$ cat src/rtl/load_store_unit.sv
// Load/store unit: 32-bit word-addressed data memory port with byte/half/word
// access, sign/zero extension and read-modify-write for sub-word stores.
// Optional MISALIGN_TRAP_EN: misaligned half/word accesses complete with resp_err.
module load_store_unit (
    input  logic        clk,
    input  logic        rst_n,
    input  logic        req_valid,
    output logic        req_ready,
    input  logic        req_we,
    input  logic [1:0]  req_size,
    input  logic        req_unsigned,
    input  logic [31:0] req_addr,
    input  logic [31:0] req_wdata,
    output logic        resp_valid,
    output logic [31:0] resp_rdata,
    output logic        resp_err,
    output logic        mem_we,
    output logic [31:0] mem_addr,
    output logic [31:0] mem_wdata,
    input  logic [31:0] mem_rdata
);

    typedef enum logic [1:0] {IDLE, ACCESS, MERGE, RESP} state_t;

    localparam logic [1:0] SIZE_BYTE = 2'b00;
    localparam logic [1:0] SIZE_HALF = 2'b01;
    localparam logic [1:0] SIZE_WORD = 2'b10;

    state_t      state_q, state_d;
    logic        we_q;
    logic [1:0]  size_q;
    logic        unsigned_q;
    logic [31:0] addr_q;
    logic [31:0] wdata_q;
    logic [31:0] word_q;
    logic [31:0] rdata_q;

    logic        accept;
    logic        misalign;
    logic        err;
    logic        sub_store;
    logic [7:0]  byte_sel;
    logic [15:0] half_sel;
    logic [31:0] load_ext;
    logic [31:0] merged;
    logic [31:0] word_addr;

    assign accept    = req_valid && req_ready;
    assign word_addr = {addr_q[31:2], 2'b00};

`ifdef MISALIGN_TRAP_EN
    assign misalign = ((size_q == SIZE_HALF) && addr_q[0]) ||
                      ((size_q == SIZE_WORD) && (addr_q[1:0] != 2'b00));
`else
    assign misalign = 1'b0;
`endif

    assign err       = (size_q == 2'b11) || misalign;
    assign sub_store = we_q && !err && ((size_q == SIZE_BYTE) || (size_q == SIZE_HALF));

    // Lane extraction and extension for loads (little-endian lanes).
    always_comb begin
        // NOTE: every always_comb output gets a default first so no path leaves it unassigned (no latch).
        byte_sel = mem_rdata[7:0];
        case (addr_q[1:0])
            2'd1:    byte_sel = mem_rdata[15:8];
            2'd2:    byte_sel = mem_rdata[23:16];
            2'd3:    byte_sel = mem_rdata[31:24];
            default: byte_sel = mem_rdata[7:0];
        endcase
        half_sel = addr_q[1] ? mem_rdata[31:16] : mem_rdata[15:0];
        case (size_q)
            SIZE_BYTE: load_ext = {{24{~unsigned_q & byte_sel[7]}}, byte_sel};
            SIZE_HALF: load_ext = {{16{~unsigned_q & half_sel[15]}}, half_sel};
            SIZE_WORD: load_ext = mem_rdata;
            default:   load_ext = 32'h0;
        endcase
    end

    // Replace the target lane of the captured word for sub-word stores.
    always_comb begin
        merged = word_q;
        if (size_q == SIZE_BYTE) begin
            case (addr_q[1:0])
                2'd1:    merged[15:8]  = wdata_q[7:0];
                2'd2:    merged[23:16] = wdata_q[7:0];
                2'd3:    merged[31:24] = wdata_q[7:0];
                default: merged[7:0]   = wdata_q[7:0];
            endcase
        end else if (addr_q[1]) begin
            merged[31:16] = wdata_q[15:0];
        end else begin
            merged[15:0] = wdata_q[15:0];
        end
    end

    always_ff @(posedge clk or negedge rst_n) begin
        // NOTE: sequential state uses non-blocking assignments so all registers update together at the edge.
        if (!rst_n) begin
            state_q <= IDLE;
        end else begin
            state_q <= state_d;
        end
    end

    always_comb begin
        state_d = state_q;
        case (state_q)
            IDLE:    if (accept) state_d = ACCESS;
            ACCESS:  state_d = sub_store ? MERGE : RESP;
            MERGE:   state_d = RESP;
            RESP:    state_d = IDLE;
            default: state_d = IDLE;
        endcase
    end

    always_ff @(posedge clk or negedge rst_n) begin
        if (!rst_n) begin
            we_q       <= 1'b0;
            size_q     <= 2'b00;
            unsigned_q <= 1'b0;
            addr_q     <= 32'h0;
            wdata_q    <= 32'h0;
            word_q     <= 32'h0;
            rdata_q    <= 32'h0;
        end else begin
            if (accept) begin
                we_q       <= req_we;
                size_q     <= req_size;
                unsigned_q <= req_unsigned;
                addr_q     <= req_addr;
                wdata_q    <= req_wdata;
            end
            if (state_q == ACCESS) begin
                if (sub_store) word_q <= mem_rdata;
                rdata_q <= (!we_q && !err) ? load_ext : 32'h0;
            end
        end
    end

    // req_ready is gated by rst_n so it reads 0 while reset is held.
    always_comb begin
        req_ready  = 1'b0;
        resp_valid = 1'b0;
        resp_rdata = 32'h0;
        resp_err   = 1'b0;
        mem_we     = 1'b0;
        mem_addr   = 32'h0;
        mem_wdata  = 32'h0;
        case (state_q)
            IDLE:   req_ready = rst_n;
            ACCESS: begin
                mem_addr = word_addr;
                if (we_q && !err && (size_q == SIZE_WORD)) begin
                    mem_we    = 1'b1;
                    mem_wdata = wdata_q;
                end
            end
            MERGE: begin
                mem_addr  = word_addr;
                mem_we    = 1'b1;
                mem_wdata = merged;
            end
            RESP: begin
                resp_valid = 1'b1;
                resp_err   = err;
                resp_rdata = rdata_q;
            end
            default: ;
        endcase
    end

endmodule

$ cat config.mk
export PLATFORM = asap7
export DESIGN_NAME = load_store_unit
export DESIGN_NICKNAME = d
export VERILOG_FILES = /design/src/rtl/load_store_unit.sv
export SDC_FILE = /design/constraint.sdc
export NUM_CORES = 1
export LEC_CHECK = 0
export BUFFER_PORTS_ARGS = -buffer_cell BUFx2_ASAP7_75t_R
export CORE_UTILIZATION = 55
export CORNER = BC
export CTS_BUF_LIST = BUFx4_ASAP7_75t_R BUFx8_ASAP7_75t_R BUFx16f_ASAP7_75t_R
export CTS_CLUSTER_DIAMETER = 20
export DETAILED_ROUTE_END_ITERATION = 10
export PLACE_DENSITY = 0.83
export SKIP_LAST_GASP = 1
export SLEW_MARGIN = 20
export SYNTH_ARGS = -nofsm -noshare
export SYNTH_HDL_FRONTEND = slang
export SYNTH_SLANG_ARGS = --single-unit
export TNS_END_PERCENT = 100
$ cat constraint.sdc
# times in ps, capacitances in fF
create_clock -name clk -period 260 [get_ports clk]
set_clock_uncertainty 15 [all_clocks]
set_input_delay 52 -clock clk [delete_from_list [all_inputs] [get_ports clk]]
set_output_delay 52 -clock clk [all_outputs]
set_load 5 [all_outputs]
==> flow_summary.yaml, run 1 <==
power:
  finalPower_w: 0.00596
  seqPwrFrac_pct: 28.7
  max-vdd-ir-drop_mv: 11.6
  internal-power_w: 0.00351
  clkPwrFrac_pct: 18.1
  p_sw_share_pct: 41.1
  power.leakage_nw: 88.0
  p_comb_share_pct: 53.2
  power_density_mw_per_mm2: 36400
  p_switching_w: 0.00245
floorplan:
  design.die.area_sq_um: 244
  start_util_pct: 55.7
  num_rows: 50
  die_x_microns: 15.6
  die_h_microns: 15.6
  num_io_pins: 203
  coreArea_sq_um: 183
yosys:
  yosysWarningCount: 1
  synth_area_per_cell_sq_um: 0.151
  synth.ff_latch_count: 134
  synth_cells: 673
  syn_area_sq_um: 102
  seq_area_frac_synth_pct: 49.8
  ys_types: 27
timing:
  slew_viol_final: 0
  period_minus_slack_ps: 328
  period_share_pct: 126
  finalSetupViolCount: 107
  timing.hold.ws_ps: -1.07
  fmax_ghz: 3.05
  rsz0062_at_grt: "true"
  worstMarginPinSlew_ps: 143
  timing.final.ws_setup_ps: -68.2
  tns_ps: -5359
  relSlewSlack_pct: 55.3
  hold_viol_final: 2
routing:
  wl_per_cell_microns: 2.50
  wl_m4_microns: 579
  wl_m2_microns: 995
  dr_wl_m3_microns: 1880
  drt_pass1_iterations: 4
  drt-initial-drc-count: 344
  drcViolationCount: 0
  avgViaCountPerCell: 7.28
  drt_wl_total_microns: 3600
  via_count: 10500
  ant_nets: 0
layout:
  layout-drive-gt1-share_pct: 51.8
  nets: 1428
  areaGrowthSynthToFinish_pct: 60.7
  fin_cells: 1438
  fin_util_pct: 89.5
  n_antenna_cell: 0
  n_fill_cell: 568
  seq_area_sq_um: 50.8
  multiInputGateArea_sq_um: 48.5
setup_path:
  slowest_delay_ps: 58
  worstPathRequired_ps: 193
  crit_type: "flop to primary output"
  path_cells: "AND2x4, AND3x2, AO221x1, AO21x1, OAI21x1, BUFx3"
  cp-end-kind: "primary output"
  cp_max_fo: 8
  critPathBufInv: 1
  start_kind: "flop"
  cp_slowest_cell: "DFFASRHQNx1"
  critPathArrivalTime_ps: 261
  critPathTopFamily: "flip-flops"
cts:
  clock-sinks: 134
  path_clk_slew_ps: 11
  insertion_delay_ps: 79
  cts-root-buf: "BUFx4"
  htree_levels: 4
  tritoncts: "built"
  cts_buffer_depth: 2
  cts-buffers-inserted: 17
placed_design:
  dp_slack_ps: 6.19
  io_buffer_count: 200
  gp_congestion: 0.616
  hpwl_microns: 1820
  placed_cells: 1088
global_route:
  grt_first_pass_wirelength_microns: 4700
  grt_overflow: 0
  grt_max_degree: 135
  grt_pass1_vias: 9065
  grt_use_total_pct: 15.1
flow_run:
  drv_cap: 0
outcome:
  violations: "negative hold slack, negative setup slack"
  status: "finished, violations left"
hold_path:
  hp-class: "primary input to asynchronous set/reset pin"
-- cells by family (layout without fill, tap and decap cells) --
group,after synthesis,in the layout,share of synthesized area (%)
DFF,134,134,49.8
and+or+nand+nor,207,210,18.0
AOI/OAI and AO/OA,238,238,26.3
buffers and inverters,92,620,5.82
other,2,136,0.0858
-- synthesized netlist by cell type --
cell | instances | share of area, %
NOR2x1 | 164 | 14
DFFASRHQNx1 | 134 | 50
AO21x1 | 120 | 10
INVx1 | 40 | 1.7
BUFx2 | 37 | 2.6
AO221x1 | 25 | 3.6
AO22x1 | 24 | 3.1
AND2x2 | 16 | 1.4
AO221x2 | 16 | 2.5
OAI21x1 | 16 | 1.8
OAI22x1 | 16 | 2.3
BUFx3 | 11 | 0.94
OA21x2 | 10 | 1.0
OR3x1 | 9 | 0.77
AO222x2 | 7 | 1.2
OR2x2 | 5 | 0.43
AND3x1 | 4 | 0.34
NAND2x1 | 4 | 0.34
OA211x2 | 4 | 0.46
BUFx6f | 3 | 0.43
AND2x4 | 2 | 0.29
AND5x1 | 1 | 0.11
INVx4 | 1 | 0.086
NAND3x1 | 1 | 0.16
OR4x1 | 1 | 0.10
TIEHIx1 | 1 | 0.043
TIELOx1 | 1 | 0.043
-- per-stage QoR --
step	hold WS (ps)	instance area [sq um]
after global placement	36.4	125
after detailed placement	36.5	125
after floorplan	20.1	108
after global routing	0.146	164
final	-1.07	164
after CTS	-7.35	156
-- worst reg2reg max path: stages, from the launching register on --
cell and delay (ps):
DFFASRHQNx1 51, BUFx3 23, BUFx6f 14, BUFx6f 12, BUFx6f 12, AND3x4 19
BUFx3 16, AND2x6 25, BUFx12f 28, NOR2x1 15, AO21x1 14
-- path summary, 6_finish.rpt --
check,start,endpoint,slack (ps),depth (start not counted)
worst max-delay path,size_q[0]$_DFFE_PN0P_,mem_wdata[8],-68,6
worst min-delay path,rst_n,wdata_q[15]$_DFFE_PN0P_,-1,4
worst max register to register,state_q[0]$_DFFE_PN0P_,wdata_q[21]$_DFFE_PN0P_,-2,10
worst min register to register,addr_q[10]$_DFFE_PN0P_,addr_q[10]$_DFFE_PN0P_,40,2
max in group asynchronous,rst_n,addr_q[20]$_DFFE_PN0P_,121,5
min in group clk,mem_rdata[18],rdata_q[18]$_DFFE_PN0P_,1,4
-- cell usage in the layout, fill, tap and decap left out, types with 7 or more instances in the layout --
cell and instances:
AO21x1 120, AO22x1 17, OAI22x1 16, DFFASRHQNx1 134, AO222x2 7, BUFx6f 49
OAI21x1 16, OR3x1 9, TIEHIx1 134, NOR2x2 34, AND2x2 13, INVx1 37
AO221x1 25, AO22x2 7, BUFx2 422, BUFx16f 17, AO221x2 16, BUFx3 60
NOR2x1 130, OA21x2 10, BUFx12f 12
-- registers in the layout (all words and copies together) (netlist names) --
signal and count:
state_q 2, wdata_q 32, we_q 1, unsigned_q 1
size_q 2, rdata_q 32, addr_q 32, word_q 32
-- final cells by class --
type                       instances  share of cell area [%]
sequential                       134                    31.0
multi-input combinational        448                    29.6
timing repair buffer             547                    28.7
tie                              136                    3.63
clock buffer                      21                    3.58
tap                              100                    1.78
inverter                          41                    1.17
clock inverter                    11                   0.552
-- power groups by stage --
stage | registers [W] | logic, W | clock network (W)
after detailed placement | 0.00165 | 0.00244 | 0
final | 0.00171 | 0.00317 | 0.00108
after CTS | 0.00166 | 0.00296 | 0.00107
after global routing | 0.00172 | 0.00324 | 0.00110
after floorplan | 0.00159 | 0.00198 | 0
after global placement | 0.00165 | 0.00242 | 0
-- metal layers --
metal  track usage [%]  vias to the layer above  share of wire (%)
M1                   -                     3511                  -
M2                32.5                     5452                 28
M3                31.3                     1324                 52
M4                6.09                      179                 16
M5                4.30                        3                4.1
M6                   0                        2              0.028
M7                   0                        -              0.083
-- timing repair --
| action | CTS | global route |
|---|---|---|
| setup buffers | 11 | 2 |
| hold endpoints to repair | 132 | 136 |
| hold buffers | 229 | 67 |
| endpoints found under the setup margin | 98 | 159 |
| resized for setup | 183 | 60 |
| cloned | 7 | 2 |
| pin swaps | 5 | 2 |
Power figures use the tool's default switching activity.
==> run 2: changes to the inputs <==
--- a/config.mk
+++ b/config.mk
@@ -12,6 +12,7 @@
 export CTS_CLUSTER_DIAMETER = 20
 export DETAILED_ROUTE_END_ITERATION = 10
 export PLACE_DENSITY = 0.83
+export SKIP_CTS_REPAIR_TIMING = 1
 export SKIP_LAST_GASP = 1
 export SLEW_MARGIN = 20
 export SYNTH_ARGS = -nofsm -noshare
==> run 2 against run 1 <==
Effect of this change:
- the run still ends with negative hold slack, negative setup slack unresolved
- sequential share of layout area grew 0.43 points
- maximum frequency up 0.59%
- hold slack worse by 23 ps
- first-iteration DRC count increased by 5.5%
- flip-flop and latch count is the same
- critical path depth stayed put
- core utilization down 1.2 points
- worst setup slack better by 1.9 ps
- clock power barely moved
- global-route usage decreased by 3.2 points
- design area fell by 1.4%
==> flow_summary.yaml, run 2 (synthesis results as in run 1) <==
cts:
  cts-buffers-inserted: 17
  cts-root-buf: "BUFx4"
  cts_buffer_depth: 2
  htree_levels: 4
  tritoncts: "built"
  path_clk_slew_ps: 11
  clock-sinks: 134
  insertion_delay_ps: 79
placed_design:
  hpwl_microns: 1820
  io_buffer_count: 200
  dp_slack_ps: 6.19
  gp_congestion: 0.616
timing:
  period_share_pct: 125
  period_minus_slack_ps: 326
  slew_viol_final: 0
  timing.hold.ws_ps: -24.5
  worstMarginPinSlew_ps: 186
  relSlewSlack_pct: 42.0
  fmax_ghz: 3.06
  hold_viol_final: 72
  rsz0062_at_grt: "true"
  timing.final.ws_setup_ps: -66.3
  finalSetupViolCount: 97
power:
  clkPwrFrac_pct: 16.9
  p_comb_share_pct: 56.0
  power.leakage_nw: 87.2
  internal-power_w: 0.00381
  finalPower_w: 0.00638
  seqPwrFrac_pct: 27.0
  power_density_mw_per_mm2: 39500
  p_switching_w: 0.00257
  max-vdd-ir-drop_mv: 12.6
  p_sw_share_pct: 40.3
setup_path:
  critPathArrivalTime_ps: 259
  start_kind: "flop"
  rrSetupSlack_ps: 6
  cp-end-kind: "primary output"
  worstPathRequired_ps: 193
  cp_max_fo: 8
  crit_type: "flop to primary output"
hold_path:
  hp-class: "primary input to flop"
routing:
  drt_pass1_iterations: 4
  via_count: 10200
  drcViolationCount: 0
  drt-initial-drc-count: 363
  ant_nets: 0
  drt_wl_total_microns: 3540
  wl_per_cell_microns: 2.55
  avgViaCountPerCell: 7.34
layout:
  n_antenna_cell: 0
  n_fill_cell: 555
  final_common_cell: "BUFx2"
  most-common-layout-cells: "BUFx2 (345), DFFASRHQNx1 (134), TIEHIx1 (134)"
  areaGrowthSynthToFinish_pct: 58.5
  nets: 1380
  layout-drive-gt1-share_pct: 50.4
global_route:
  grt_pass1_vias: 7124
  grt_first_pass_wirelength_microns: 3710
  grt_overflow: 0
  grt_max_degree: 135
  grt_use_total_pct: 11.9
floorplan:
  design.die.area_sq_um: 244
  num_io_pins: 203
  coreArea_sq_um: 183
  num_rows: 50
  die_x_microns: 15.6
  die_h_microns: 15.6
  start_util_pct: 55.7
outcome:
  violations: "negative hold slack, negative setup slack"
  status: "finished, violations left"
flow_run:
  drv_cap: 0
-- run 2: cell types whose count changed in the layout (fill, tap and decap cells not counted), sizes merged --
cell / change
AND2: -1
BUF: -47
-- run 2: worst paths after layout --
kind | startpoint | to | cells after the start
setup / recovery | size_q[0]$_DFFE_PN0P_ | mem_wdata[12] | 6
hold / removal | mem_rdata[13] | word_q[13]$_DFFE_PN0P_ | 2
setup reg to reg | state_q[1]$_DFFE_PN0P_ | addr_q[25]$_DFFE_PN0P_ | 8
hold reg to reg | rdata_q[1]$_DFFE_PN0P_ | rdata_q[1]$_DFFE_PN0P_ | 2
max in group asynchronous | rst_n | word_q[16]$_DFFE_PN0P_ | 2
min in group asynchronous | rst_n | wdata_q[25]$_DFFE_PN0P_ | 2
-- run 2: cell type report --
class	count	area, sq um	area share, %
inverter	41	1.88	1.16
multi-input combinational	447	48.9	30.3
clock buffer	21	5.86	3.63
clock inverter	11	0.904	0.560
sequential	134	50.8	31.4
timing repair buffer	500	44.3	27.4
tie	136	5.95	3.68
tap	100	2.92	1.81
-- run 2: power groups by stage --
stage | Clock (W) | Sequential (W) | Combinational (W)
floorplan | 0 | 0.00159 | 0.00198
global placement | 0 | 0.00165 | 0.00242
detailed placement | 0 | 0.00165 | 0.00244
CTS | 0.00107 | 0.00164 | 0.00245
global route | 0.00111 | 0.00173 | 0.00366
finish | 0.00108 | 0.00173 | 0.00358
-- run 2: routing by layer --
| metal | global-route usage, % | wire [microns] | vias up |
|---|---|---|---|
| M2 | 27.4 | 992 | 5269 |
| M5 | 3.88 | 184 | 4 |
| M4 | 6.81 | 611 | 187 |
| M7 | 0 | 0 | - |
| M1 | - | - | 3414 |
| M6 | 0 | 1 | 0 |
| M3 | 21.4 | 1750 | 1333 |
-- run 2: worst max-delay path, cell delays in order, from the launching register on --
cell	delay, ps
DFFASRHQNx1	57
AND2x4	22
AND3x2	30
AO221x1	23
AO21x1	16
OAI21x1	11
BUFx3	19
-- run 2: through the flow --
| stage | hold slack [ps] | util, % | instance area, sq um | setup TNS (ps) | cells |
|---|---|---|---|---|---|
| floorplan | 20.1 | - | 108 | 0 | 807 |
| global placement | 36.4 | 68.2 | 125 | 0 | 1088 |
| detailed placement | 36.5 | 68.2 | 125 | 0 | 1088 |
| CTS | -31.0 | 71.9 | 132 | -5206 | 1120 |
| global route | -26.7 | 88.3 | 162 | -5893 | 1390 |
| finish | -24.5 | 88.3 | 162 | -5323 | 1390 |
==> run 3: changes to the inputs <==
--- a/config.mk
+++ b/config.mk
@@ -6,12 +6,12 @@
 export NUM_CORES = 1
 export LEC_CHECK = 0
 export BUFFER_PORTS_ARGS = -buffer_cell BUFx2_ASAP7_75t_R
-export CORE_UTILIZATION = 55
+export CORE_UTILIZATION = 49
 export CORNER = BC
 export CTS_BUF_LIST = BUFx4_ASAP7_75t_R BUFx8_ASAP7_75t_R BUFx16f_ASAP7_75t_R
 export CTS_CLUSTER_DIAMETER = 20
 export DETAILED_ROUTE_END_ITERATION = 10
-export PLACE_DENSITY = 0.83
+export PLACE_DENSITY = 0.78
 export SKIP_CTS_REPAIR_TIMING = 1
 export SKIP_LAST_GASP = 1
 export SLEW_MARGIN = 20
==> constraint.sdc (replaced) <==
# times in ps, capacitances in fF
create_clock -name clk -period 270 [get_ports clk]
set_clock_uncertainty 15 [all_clocks]
set_input_delay 54 -clock clk [delete_from_list [all_inputs] [get_ports clk]]
set_output_delay 54 -clock clk [all_outputs]
set_load 5 [all_outputs]
==> run 3 against run 2 <==
Effect of this change:
- the flow still finishes with violations (negative hold slack, negative setup slack)
- critical endpoint is now mem_wdata[27]
- largest cell class unchanged
- hold slack gained 1.4 ps
- clock power shrank 6%
- via count shrank 8.8%
- flip-flop and latch count is the same
- wire length shrank 16%
- first-iteration DRC count shrank 15%
- sequential power shrank 8%
- final cell count shrank 2.2%
- global-route usage shrank 0.70 points
- critical path depth is the same
- total power shrank 14%
==> flow_summary.yaml, run 3 (synthesis results as in run 1) <==
layout:
  nets: 1343
  layout-drive-gt1-share_pct: 45.2
  fin_cells: 1359
  seq_area_sq_um: 50.8
  n_antenna_cell: 0
  n_fill_cell: 896
  final_design_area_no_fill_sq_um: 152
  final_common_cell: "BUFx2"
  most-common-layout-cells: "BUFx2 (367), NOR2x1 (162), DFFASRHQNx1 (134), TIEHIx1 (134), AO21x1 (120)"
  areaGrowthSynthToFinish_pct: 48.7
  multiInputGateArea_sq_um: 45.8
power:
  internal-power_w: 0.00326
  seqPwrFrac_pct: 29.1
  p_switching_w: 0.00221
  p_comb_share_pct: 52.5
  clkPwrFrac_pct: 18.4
  max-vdd-ir-drop_mv: 10.5
  power.leakage_nw: 76.0
  power_density_mw_per_mm2: 36100
  finalPower_w: 0.00547
  p_sw_share_pct: 40.3
setup_path:
  reg2regPathDepth: 9
  critPathArrivalTime_ps: 257
  crit_type: "flop to primary output"
  cp_max_fo: 13
  cp-end-kind: "primary output"
  start_kind: "flop"
  rrSetupSlack_ps: 11
  worstPathRequired_ps: 201
cts:
  cts-buffers-inserted: 17
  clock-sinks: 134
  path_clk_slew_ps: 11
  htree_levels: 4
  cts_buffer_depth: 2
  insertion_delay_ps: 81
  cts-root-buf: "BUFx4"
  tritoncts: "built"
timing:
  rsz0062_at_grt: "true"
  slew_viol_final: 0
  period_share_pct: 121
  relSlewSlack_pct: 49.4
  timing.final.ws_setup_ps: -56.2
  period_minus_slack_ps: 326
  worstMarginPinSlew_ps: 162
  tns_ps: -4206
  finalSetupViolCount: 98
  fmax_ghz: 3.07
  hold_viol_final: 59
  timing.hold.ws_ps: -23.1
global_route:
  grt_first_pass_wirelength_microns: 3760
  grt_overflow: 0
  grt_use_total_pct: 11.2
  grt_max_degree: 135
  grt_pass1_vias: 7000
floorplan:
  start_util_pct: 49.6
  design.die.area_sq_um: 270
  num_rows: 53
  die_x_microns: 16.4
  coreArea_sq_um: 206
  num_io_pins: 203
  die_h_microns: 16.4
routing:
  via_count: 9308
  ant_nets: 0
  wl_per_cell_microns: 2.18
  drt-initial-drc-count: 309
  drt_pass1_iterations: 4
  drt_wl_total_microns: 2960
  avgViaCountPerCell: 6.85
  drcViolationCount: 0
placed_design:
  gp_congestion: 0.603
  placed_cells: 1084
  hpwl_microns: 1870
  post_dp_cell_area_sq_um: 124
  io_buffer_count: 200
outcome:
  status: "finished, violations left"
  violations: "negative hold slack, negative setup slack"
hold_path:
  hp-class: "primary input to flop"
  hold_depth: 2
flow_run:
  drv_cap: 0
run 3: cell count changes in the layout (fill, tap and decap cells not counted), sizes merged:
cell	before	now
AND2	20	18
BUF	521	483
CKINVDC	0	1
INV	52	54
run 3: stage by stage:
| step | worst slack [ps] | util (%) |
|---|---|---|
| detailed placement | 22.9 | 60.3 |
| global route | -62.1 | 73.7 |
| CTS | -59.2 | 63.6 |
| finish | -56.2 | 73.7 |
| floorplan | 3.04 | - |
| global placement | 24.1 | 60.3 |
run 3: cell type report:
class,count,share of cell area [%]
flip-flops and latches,134,33.5
multi-input cells,445,30.2
repair buffers,465,24.6
well taps,106,2.04
clock inverters,14,0.943
inverters,41,1.23
tie cells,136,3.93
clock buffers,18,3.52
run 3: path summary, 6_finish.rpt:
kind	start	endpoint
setup / recovery	state_q[1]$_DFFE_PN0P_	mem_wdata[27]
max in group asynchronous	rst_n	addr_q[1]$_DFFE_PN0P_
setup reg to reg	state_q[1]$_DFFE_PN0P_	word_q[12]$_DFFE_PN0P_
hold reg to reg	rdata_q[4]$_DFFE_PN0P_	rdata_q[4]$_DFFE_PN0P_
min in group asynchronous	rst_n	wdata_q[31]$_DFFE_PN0P_
hold / removal	mem_rdata[14]	word_q[14]$_DFFE_PN0P_
run 3: worst max-delay path: stages, from the launching register on:
cell	delay [ps]
DFFASRHQNx1	48
BUFx3	20
NAND2x2	8
OR4x1	35
BUFx4f	25
OAI21x1	13
BUFx2	21
run 3: power groups by stage:
| stage | Combinational (W) | Sequential, W | Clock [W] |
|---|---|---|---|
| global placement | 0.00231 | 0.00159 | 0 |
| global route | 0.00297 | 0.00160 | 0.00103 |
| CTS | 0.00233 | 0.00158 | 0.00101 |
| detailed placement | 0.00233 | 0.00158 | 0 |
| finish | 0.00287 | 0.00159 | 0.00101 |
| floorplan | 0.00191 | 0.00153 | 0 |
run 3: layer usage:
| layer | up-vias | wire, microns | track usage (%) | part of all wire, % |
|---|---|---|---|---|
| M7 | - | 0 | 0 | 0 |
| M6 | 0 | 0 | 0 | 0 |
| M5 | 2 | 110 | 3.66 | 3.7 |
| M4 | 139 | 478 | 6.41 | 16 |
| M3 | 926 | 1460 | 19.9 | 49 |
| M2 | 4904 | 914 | 26.1 | 31 |
| M1 | 3337 | - | - | - |
